File: src/rtl/yl3_pkg.sv
// Shared YL-3 constants plus the segment-to-ASCII table that the driver's character encoder also uses.
package yl3_pkg;

    localparam int YL3_FRAME_BITS = 16;
    localparam int YL3_DIGITS     = 8;

    localparam logic [7:0] SEG_BLANK = 8'hFF;
    localparam logic [7:0] SEG_DP    = 8'h7F;
    localparam logic [7:0] SEG_0     = 8'hC0;
    localparam logic [7:0] SEG_1     = 8'hF9;
    localparam logic [7:0] SEG_2     = 8'hA4;
    localparam logic [7:0] SEG_3     = 8'hB0;
    localparam logic [7:0] SEG_4     = 8'h99;
    localparam logic [7:0] SEG_5     = 8'h92;
    localparam logic [7:0] SEG_6     = 8'h82;
    localparam logic [7:0] SEG_7     = 8'hF8;
    localparam logic [7:0] SEG_8     = 8'h80;
    localparam logic [7:0] SEG_9     = 8'h98;
    localparam logic [7:0] SEG_A     = 8'h88;
    localparam logic [7:0] SEG_B     = 8'h83;
    localparam logic [7:0] SEG_C     = 8'hC6;
    localparam logic [7:0] SEG_D     = 8'hA1;
    localparam logic [7:0] SEG_E     = 8'h86;
    localparam logic [7:0] SEG_F     = 8'h8E;
    localparam logic [7:0] SEG_H     = 8'h89;
    localparam logic [7:0] SEG_L     = 8'hC7;
    localparam logic [7:0] SEG_N     = 8'hAB;
    localparam logic [7:0] SEG_P     = 8'h8C;
    localparam logic [7:0] SEG_U     = 8'hC1;

    function automatic logic is_one_hot8(input logic [7:0] v);
        return (v != 8'h00) && ((v & (v - 8'h01)) == 8'h00);
    endfunction

    function automatic logic [7:0] yl3_seg_to_ascii(input logic [7:0] seg);
        logic [7:0] ch;
        case (seg)
            SEG_0:     ch = 8'h30;
            SEG_1:     ch = 8'h31;
            SEG_2:     ch = 8'h32;
            SEG_3:     ch = 8'h33;
            SEG_4:     ch = 8'h34;
            SEG_5:     ch = 8'h35;
            SEG_6:     ch = 8'h36;
            SEG_7:     ch = 8'h37;
            SEG_8:     ch = 8'h38;
            SEG_9:     ch = 8'h39;
            SEG_A:     ch = 8'h41;
            SEG_B:     ch = 8'h62;
            SEG_C:     ch = 8'h43;
            SEG_D:     ch = 8'h64;
            SEG_E:     ch = 8'h45;
            SEG_F:     ch = 8'h46;
            SEG_H:     ch = 8'h48;
            SEG_L:     ch = 8'h4C;
            SEG_N:     ch = 8'h6E;
            SEG_P:     ch = 8'h50;
            SEG_U:     ch = 8'h55;
            SEG_DP:    ch = 8'h2E;
            SEG_BLANK: ch = 8'h20;
            default:   ch = 8'h3F;
        endcase
        return ch;
    endfunction

endpackage

File: src/rtl/yl3_seg_decode.sv
// Combinational active-low .GFEDCBA segment byte to ASCII character decoder.
module yl3_seg_decode
    import yl3_pkg::*;
(
    input  logic [7:0] seg_i,
    output logic [7:0] ascii_o
);

    // Table lookup shared with the driver's encoder
    always_comb begin
        ascii_o = yl3_seg_to_ascii(seg_i);
    end

endmodule

File: src/rtl/yl3_display_rx.sv
// YL-3 serial link receiver: synchronizes DIO/SCK/RCK, deserializes {position, segments} frames, keeps the digit image.
// Optional ASCII image on CHARS when YL3_ASCII_DECODE_EN is defined.
module yl3_display_rx
    import yl3_pkg::*;
#(
    parameter int SYNC_STAGES = 2,
    parameter int FRAME_BITS  = YL3_FRAME_BITS,
    parameter int DIGITS      = YL3_DIGITS
) (
    input  logic                CLK,
    input  logic                nRST,
    input  logic                DIO,
    input  logic                SCK,
    input  logic                RCK,
    output logic [DIGITS*8-1:0] SEGS,
    output logic                UPDATED,
    output logic                POS_ERR,
    output logic                BIT_ERR
`ifdef YL3_ASCII_DECODE_EN
    ,
    output logic [DIGITS*8-1:0] CHARS
`endif
);

    logic [SYNC_STAGES-1:0][2:0] sync_q, sync_d;
    logic [2:0]                  prev_q, prev_d;
    logic [2:0]                  pins_s, rise_s;
    logic [FRAME_BITS-1:0]       shreg_q, shreg_d;
    logic [4:0]                  bitcnt_q, bitcnt_d;
    logic [DIGITS*8-1:0]         segs_q, segs_d;
    logic                        updated_q, updated_d;
    logic                        pos_err_q, pos_err_d;
    logic                        bit_err_q, bit_err_d;
    logic [DIGITS-1:0]           pos_s;
    logic [7:0]                  seg_s;

    assign pins_s = {RCK, SCK, DIO};

    // Synchronizer chain; a rise is the newest synchronized level high while the delayed copy is low
    always_comb begin
        sync_d = {sync_q[SYNC_STAGES-2:0], pins_s};
        prev_d = sync_q[SYNC_STAGES-1];
        rise_s = sync_q[SYNC_STAGES-1] & ~prev_q;
    end

    // Shift, count and latch datapath; the latch reads the pre-shift register like a 74HC595
    always_comb begin
        shreg_d   = shreg_q;
        bitcnt_d  = bitcnt_q;
        segs_d    = segs_q;
        updated_d = 1'b0;
        pos_err_d = 1'b0;
        bit_err_d = 1'b0;
        pos_s     = shreg_q[FRAME_BITS-1 -: DIGITS];
        seg_s     = shreg_q[7:0];
        if (rise_s[1]) begin
            shreg_d  = {shreg_q[FRAME_BITS-2:0], sync_q[SYNC_STAGES-1][0]};
            bitcnt_d = (bitcnt_q == 5'd31) ? 5'd31 : bitcnt_q + 5'd1;
        end else begin
            shreg_d  = shreg_q;
        end
        if (rise_s[2]) begin
            for (int i = 0; i < DIGITS; i++) begin
                if (pos_s[i]) begin
                    segs_d[(DIGITS-1-i)*8 +: 8] = seg_s;
                end else begin
                    segs_d[(DIGITS-1-i)*8 +: 8] = segs_q[(DIGITS-1-i)*8 +: 8];
                end
            end
            updated_d = |pos_s;
            pos_err_d = ~is_one_hot8(pos_s);
            bit_err_d = (bitcnt_q != 5'(FRAME_BITS));
            bitcnt_d  = rise_s[1] ? 5'd1 : 5'd0;
        end else begin
            updated_d = 1'b0;
        end
    end

    // State and registered outputs
    always_ff @(posedge CLK or negedge nRST) begin
        if (!nRST) begin
            sync_q    <= '0;
            prev_q    <= 3'b000;
            shreg_q   <= '0;
            bitcnt_q  <= 5'd0;
            segs_q    <= {DIGITS{SEG_BLANK}};
            updated_q <= 1'b0;
            pos_err_q <= 1'b0;
            bit_err_q <= 1'b0;
        end else begin
            sync_q    <= sync_d;
            prev_q    <= prev_d;
            shreg_q   <= shreg_d;
            bitcnt_q  <= bitcnt_d;
            segs_q    <= segs_d;
            updated_q <= updated_d;
            pos_err_q <= pos_err_d;
            bit_err_q <= bit_err_d;
        end
    end

    assign SEGS    = segs_q;
    assign UPDATED = updated_q;
    assign POS_ERR = pos_err_q;
    assign BIT_ERR = bit_err_q;

`ifdef YL3_ASCII_DECODE_EN
    logic [DIGITS*8-1:0] chars_q, chars_d;

    for (genvar g = 0; g < DIGITS; g++) begin : g_dec
        yl3_seg_decode u_dec (
            .seg_i   (segs_d[(DIGITS-1-g)*8 +: 8]),
            .ascii_o (chars_d[(DIGITS-1-g)*8 +: 8])
        );
    end

    // Character image registered alongside the segment image
    always_ff @(posedge CLK or negedge nRST) begin
        if (!nRST) begin
            chars_q <= {DIGITS{8'h20}};
        end else begin
            chars_q <= chars_d;
        end
    end

    assign CHARS = chars_q;
`endif

endmodule
File: config.mk
export PLATFORM = ihp-sg13g2
export DESIGN_NAME = yl3_display_rx
export DESIGN_NICKNAME = d
export VERILOG_FILES = /design/src/rtl/yl3_pkg.sv /design/src/rtl/yl3_seg_decode.sv /design/src/rtl/yl3_display_rx.sv
export SDC_FILE = /design/constraint.sdc
export NUM_CORES = 1
export LEC_CHECK = 0
export BUFFER_PORTS_ARGS = -buffer_cell sg13g2_buf_1
export CAP_MARGIN = 20
export CORE_MARGIN = 18
export CORE_UTILIZATION = 55
export CTS_CLUSTER_SIZE = 5
export DETAILED_ROUTE_END_ITERATION = 10
export PLACE_DENSITY = 0.91
export SLEW_MARGIN = 40
export SYNTH_ARGS = -nofsm -noshare
export SYNTH_HDL_FRONTEND = slang
export SYNTH_SLANG_ARGS = --single-unit
File: constraint.sdc
create_clock -name CLK -period 2.46 [get_ports CLK]
set_input_delay 0.492 -clock CLK [delete_from_list [all_inputs] [get_ports CLK]]
set_output_delay 0.492 -clock CLK [all_outputs]
set_load 0.005 [all_outputs]
# Yosys cells after proc, flatten, opt, wreduce, memory -nomap -nowiden
# Cells that the tools add are included.
# W data, S select, Z words.
# totals
ff_bits	97
output_inout_bits	67
# classes
addsub	2
n_eq_ne	2
muxes	7
bitwise_logic	4
n_reduce_logical	13
# op_table
op	count
$reduce_and A2 Y1	8
$mux W5	3
$and A8 B8 Y8	1
$logic_not A8 Y1	1
$reduce_bool A8 Y1	1
$reduce_or A8 Y1	1
$sub A8 B1 Y8 const B	1
$add A5 B1 Y5 const B	1
$eq A5 B5 Y1 const B	1
$ne A5 B5 Y1 const B	1
$mux W1	4
$and A3 B3 Y3	1
$not A3 Y3	1
$reduce_bool A2 Y1	1
$logic_and A1 B1 Y1	1
$not A1 Y1	1

# Logic depth before layout (Yosys ltp)
# Gate-level depths: netlist of the first run.
# logic_depth
ltp_word	6
depth_mapped	6
depth_no_buf	4

# Least setup slack after synthesis of the first run
# Ideal clock, no wire load.
# synth_path
path_kind	register to register
startpoint	register sync_q, in the netlist prev_d[2]
endpoint	register segs_q[37], in the netlist SEGS[37]
setup_time_ns	0.122
arrival_ns	0.729
slack_ns	1.608
path_stages_with_launch	7
period_less_slack_ns	0.852
path_cell_list	dfrbpq_1 -> nor2b_2 -> buf_8 -> nand2_2 -> buf_8 -> nand2_1 -> o21ai_1
# synth_via
elab_chain_cells	2
# synth_lines
item	line_no	source
from (decl)	yl3_display_rx.sv:25	logic [SYNC_STAGES-1:0][2:0] sync_q, sync_d;
from (signal assigned)	yl3_display_rx.sv:91	sync_q <= sync_d;
$and A3 B3 Y3	yl3_display_rx.sv:43	rise_s = sync_q[SYNC_STAGES-1] & ~prev_q;
$reduce_and A2 Y1 (no source line)	-	
to (signal assigned)	yl3_display_rx.sv:86	segs_q <= {DIGITS{SEG_BLANK}};
to (signal assigned)	yl3_display_rx.sv:95	segs_q <= segs_d;
to (decl)	yl3_display_rx.sv:30	logic [DIGITS*8-1:0] segs_q, segs_d;
# Every way passes these cells.
# A chain may end at the register's enable or synchronous reset.

# Final worst setup path of the first run
# layout_path
startpoint	register sync_q, in the netlist prev_d[2]
endpoint	register segs_q[38], in the netlist SEGS[38]
# Same word-level chain as after synthesis.

==> impl_metrics.toml, run 1 <==
[floorplan]
die_y_um = 150.1
ios = 72
die_area_um2 = 22520
die_w_um = 150.1
start_util_pct = 57.37
coreArea_um2 = 12470
row_count = 29
tap_cells = 0

[yosys]
synth_common_cells = "dfrbpq_1, nand2_1, o21ai_1"
yosys.area.top_type_share_pct = 65.74
yosysTopAreaCell = "dfrbpq_1"
ys_seq_area_share_pct = 65.74
syn-mean-instance-area_um2 = 19.03
mappedNetlistArea_um2 = 7154
ys_seq_elements = 96
syn-num-nets = 381
netlist_instances = 376
synth_cell_type_count = 20
synthTopCellsByArea = "dfrbpq_1, o21ai_1, nand2_1, inv_1, mux2_1"
synth.most_common_cell = "dfrbpq_1"
ys.flop_type = "dfrbpq_1"
yosysWarnings = 1

[flow_run]
drv_cap = 0

[timing]
fin_crit_ps = 1324
tns_ps = 0
hold_viol = 0
slew_violations = 0
tightest_slew_ps = 257.9
drv_fanout = 1
finClkSkew_ps = 3.089
rsz0062_at_grt = "false"
finalCritPeriodShare_pct = 53.81
slew_headroom_pct = 89.71
setup-violations-final = 0
fmax_ghz = 0.7554

[drt]
routed_wl_mm = 12.32
wl_per_cell_um = 25.29
drtIter0Drc = 231
drt-pass1-iter-count = 4
via_count = 2812
route.detailed.drc = 0
ant_nets = 0
viasPerCell = 5.774

[layout]
nets = 494
syn2layout_area_growth_pct = 12.71
antenna_cells = 0
fill_cells = 581
drive_above_1_share_pct = 5.544
final-seq-area_um2 = 4703
multi_input_area_um2 = 1789

[cts]
cts_buffers = 17
cts-root-buf = "buf_4"
clock_path_buffers = 2
clock-sinks = 96
post-cts-setup-buffers = 0
htree_levels = 4
clk_latency_ps = 330
clkTransAtPathRegs_ps = 30
cts_tree = "built"
cts_hold_buf = 0
cts-resized-gates = 0

[placement]
place_congestion = 0.4746
hpwlAfterDp_mm = 9.275
port_buffers = 71

[min_path]
worstHoldPathType = "register to register"

[setup_path]
crit_type = "register to register"
crit_path_end_kind = "register"
start_kind = "register"
cp_max_fo = 8
worstPathRequired_ps = 2660
cp.arrival_ps = 1530

[global_route]
grt_start_max_net_pins = 17
overflow = 0
grt_first_pass_wirelength_mm = 19.35
grt_pass1_vias = 2859
antenna_found_initial = 0
track_usage_pct = 7.786

[power]
power_density_nw_per_um2 = 586.6
p_leak_uw = 0.3272
vdd_drop_max_mv = 4.097
total_power_uw = 4730

[status]
status = "finished with violations"
violations = "fanout limit"
## area by class of cell
type                    count  share of cell area (%)
multi-input cells         195                   22.19
flip-flops and latches     96                   58.33
clock buffers              17                   4.860
inverters                  66                   4.455
repair buffers            113                   10.17
## metrics by stage
stage | setup WS (ps) | instance area, um2 | hold slack (ps) | utilization, % | instances
after floorplan | 1608 | 7154 | 183.6 | - | 376
after global placement | 1137 | 7671 | 184.2 | 61.52 | 470
after detailed placement | 1095 | 7671 | 184.2 | 61.52 | 470
after CTS | 1147 | 8063 | 193.1 | 64.66 | 487
after global routing | 1043 | 8063 | 198.2 | 64.66 | 487
final | 1136 | 8063 | 193.7 | 64.66 | 487
## final timing paths
path	from	endpoint	depth (start not counted)	slack (ps)
min in group asynchronous	nRST	BIT_ERR	1	440
min	sync_d[4]	prev_d[1]	0	190
max reg2reg	prev_d[2]	SEGS[38]	7	1140
max	prev_d[2]	SEGS[38]	7	1140
min reg2reg	sync_d[4]	prev_d[1]	0	190
max in group asynchronous	nRST	SEGS[55]	4	1440
## cells in the final DEF, fill, tap and decap left out, types with 3 or more instances in the layout
cell      count
buf_1       113
dfrbpq_1     96
o21ai_1      68
nand2_1      68
inv_1        66
buf_8        16
mux2_1       14
nor2_1        8
nand2_2       8
a21oi_1       7
nor3_1        5
nand3_1       3
nor2b_1       3
nand2b_1      3
## cell families after synthesis
logic type,count (synthesis),synth area share (%)
buffers and inverters,85,9.257
AO/OA/AOI/OAI,77,9.840
flip-flops,96,65.74
multiplexers,14,3.551
AND/OR/NAND/NOR,104,11.62
## flip-flops by register name, indices dropped and copies added, names as in the netlist
name and count:
prev_d 3, POS_ERR 1, sync_d 3, SEGS 64
UPDATED 1, prev_q 2, BIT_ERR 1, bitcnt_q 5
shreg_q 16
## where the power goes
group | switching, uW | total, uW | internal (uW)
clock | 352 | 842 | 490
combinational | 489 | 830 | 340
sequential | 233 | 3060 | 2820
## routing by layer
layer | GRT usage, % | wire length [um] | up-vias
Metal1 | - | - | 1474
Metal2 | 21.15 | 6898 | 1266
Metal3 | 10.82 | 4988 | 70
Metal4 | 0.4108 | 411 | 2
Metal5 | 0 | 17 | -
## worst max-delay path, stage by stage (launching register included)
cell	delay (ps)
dfrbpq_1	190
nor2b_2	210
buf_1	250
nand2_2	130
buf_1	130
buf_1	150
nand2_1	70
o21ai_1	60
No activity file was read; power rests on OpenSTA's default activity.
==> run 2, diff against run 1 <==
--- a/config.mk
+++ b/config.mk
@@ -8,10 +8,10 @@
 export BUFFER_PORTS_ARGS = -buffer_cell sg13g2_buf_1
 export CAP_MARGIN = 20
 export CORE_MARGIN = 18
-export CORE_UTILIZATION = 55
+export CORE_UTILIZATION = 50
 export CTS_CLUSTER_SIZE = 5
 export DETAILED_ROUTE_END_ITERATION = 10
-export PLACE_DENSITY = 0.91
+export PLACE_DENSITY = 0.88
 export SLEW_MARGIN = 40
 export SYNTH_ARGS = -nofsm -noshare
 export SYNTH_HDL_FRONTEND = slang
==> constraint.sdc (replaced) <==
create_clock -name CLK -period 1.2 [get_ports CLK]
set_input_delay 0.24 -clock CLK [delete_from_list [all_inputs] [get_ports CLK]]
set_output_delay 0.24 -clock CLK [all_outputs]
set_load 0.005 [all_outputs]
==> impl_metrics.toml, run 2 (same netlist as run 1, synthesis figures left out) <==
[cts]
clock_path_buffers = 2
clkTransAtPathRegs_ps = 30
cts_hold_buf = 3
htree_levels = 4
cts_tree = "built"
post-cts-setup-buffers = 0
cts-root-buf = "buf_4"
clk_latency_ps = 340
cts_buffers = 17
cts-resized-gates = 0
clock-sinks = 96

[global_route]
track_usage_pct = 7.280
metal3_usage_pct = 10.45
grt_first_pass_wirelength_mm = 19.38
grt_start_max_net_pins = 17
overflow = 0
grt_busiest_layer = "Metal2"
grtUsagemetal4_pct = 0.1142
grt_use_metal2_pct = 19.68
antenna_found_initial = 0
grt_pass1_vias = 2875

[drt]
viasPerCell = 5.732
route.detailed.drc = 0
drt-pass1-iter-count = 4
routed_wl_mm = 12.28
drtIter0Drc = 206
ant_nets = 0
wl_per_cell_um = 24.91
via_count = 2826

[min_path]
worstHoldPathType = "register to register"

[setup_path]
worstPathRequired_ps = 1410
start_kind = "register"
crit_path_end_kind = "register"
cp.arrival_ps = 1240
crit_type = "register to register"
cp_max_fo = 8

[timing]
drv_fanout = 1
fmax_ghz = 0.9707
setup-violations-final = 0
finalCritPeriodShare_pct = 85.84
rsz0062_at_grt = "false"
whs_ps = 194.8
fin_crit_ps = 1030
slew_headroom_pct = 89.18
hold_viol = 0
tns_ps = 0
tightest_slew_ps = 271.4
finClkSkew_ps = 3.180
slew_violations = 0

[status]
status = "finished with violations"
violations = "fanout limit"

[layout]
nets = 500
layout_common_cells = "buf_1, dfrbpq_1, o21ai_1, nand2_1, inv_1"
final_util_pct = 58.53
antenna_cells = 0
drive_above_1_share_pct = 7.302
largest_register_ffs = 64
syn2layout_area_growth_pct = 14.13
final_common_cell = "buf_1"
stdcell_count = 493

[placement]
place_congestion = 0.4652
hpwlAfterDp_mm = 9.521
dp.cells = 473
port_buffers = 71

[power]
power_density_nw_per_um2 = 1187
p_leak_uw = 0.4102
vdd_drop_max_mv = 13.35

[floorplan]
row_count = 31
coreArea_um2 = 13950
ios = 72
die_y_um = 155.6
start_util_pct = 51.29
die_area_um2 = 24220
die_w_um = 155.6
tap_cells = 0

[flow_run]
drv_cap = 0
## run 2: cell count changes in the layout (fill, tap and decap cells not counted), sizes merged
cell,change
buf,+3
dlygate4sd3,+3
## run 2: per-layer routing
metal | up-vias | routed length (um)
Metal2 | 1243 | 6532
Metal4 | 4 | 550
Metal5 | - | 30
Metal1 | 1491 | -
Metal3 | 88 | 5168
## run 2: critical path, stage by stage, from the launching register on
cell and delay [ps]:
dfrbpq_1 190, nor2b_2 190, buf_8 130, nand2_2 100, buf_1 150, nand2_1 80, o21ai_1 60
## run 2: worst paths after layout
| kind | start | to | slack, ps | cells past startpoint |
|---|---|---|---|---|
| max reg2reg | prev_d[2] | SEGS[1] | 170 | 6 |
| min | sync_d[5] | prev_d[2] | 190 | 0 |
| min reg2reg | sync_d[5] | prev_d[2] | 190 | 0 |
| max in group asynchronous | nRST | SEGS[27] | 570 | 3 |
| min in group asynchronous | nRST | UPDATED | 280 | 2 |
| max | prev_d[2] | SEGS[1] | 170 | 6 |
## run 2: power by group
part	total [uW]	internal [uW]	switching [uW]
clock	1730	1010	725
combinational	1640	710	934
sequential	6310	5790	523
## run 2: final cells by class
type / instances / area [um2]
Fill cell: 716 / 5784
Sequential cell: 96 / 4703
Multi-Input combinational cell: 195 / 1789
Timing Repair Buffer: 119 / 921.7
Clock buffer: 17 / 391.9
Inverter: 66 / 359.3
## run 2: metrics by stage
step	total power, uW	setup WS (ps)	area, um2
after floorplan	7186	348.5	7154
final	9688	169.9	8165
after global routing	10210	80.31	8165
after detailed placement	8035	192.8	7724
after CTS	9785	180.7	8165
after global placement	7930	248.0	7724
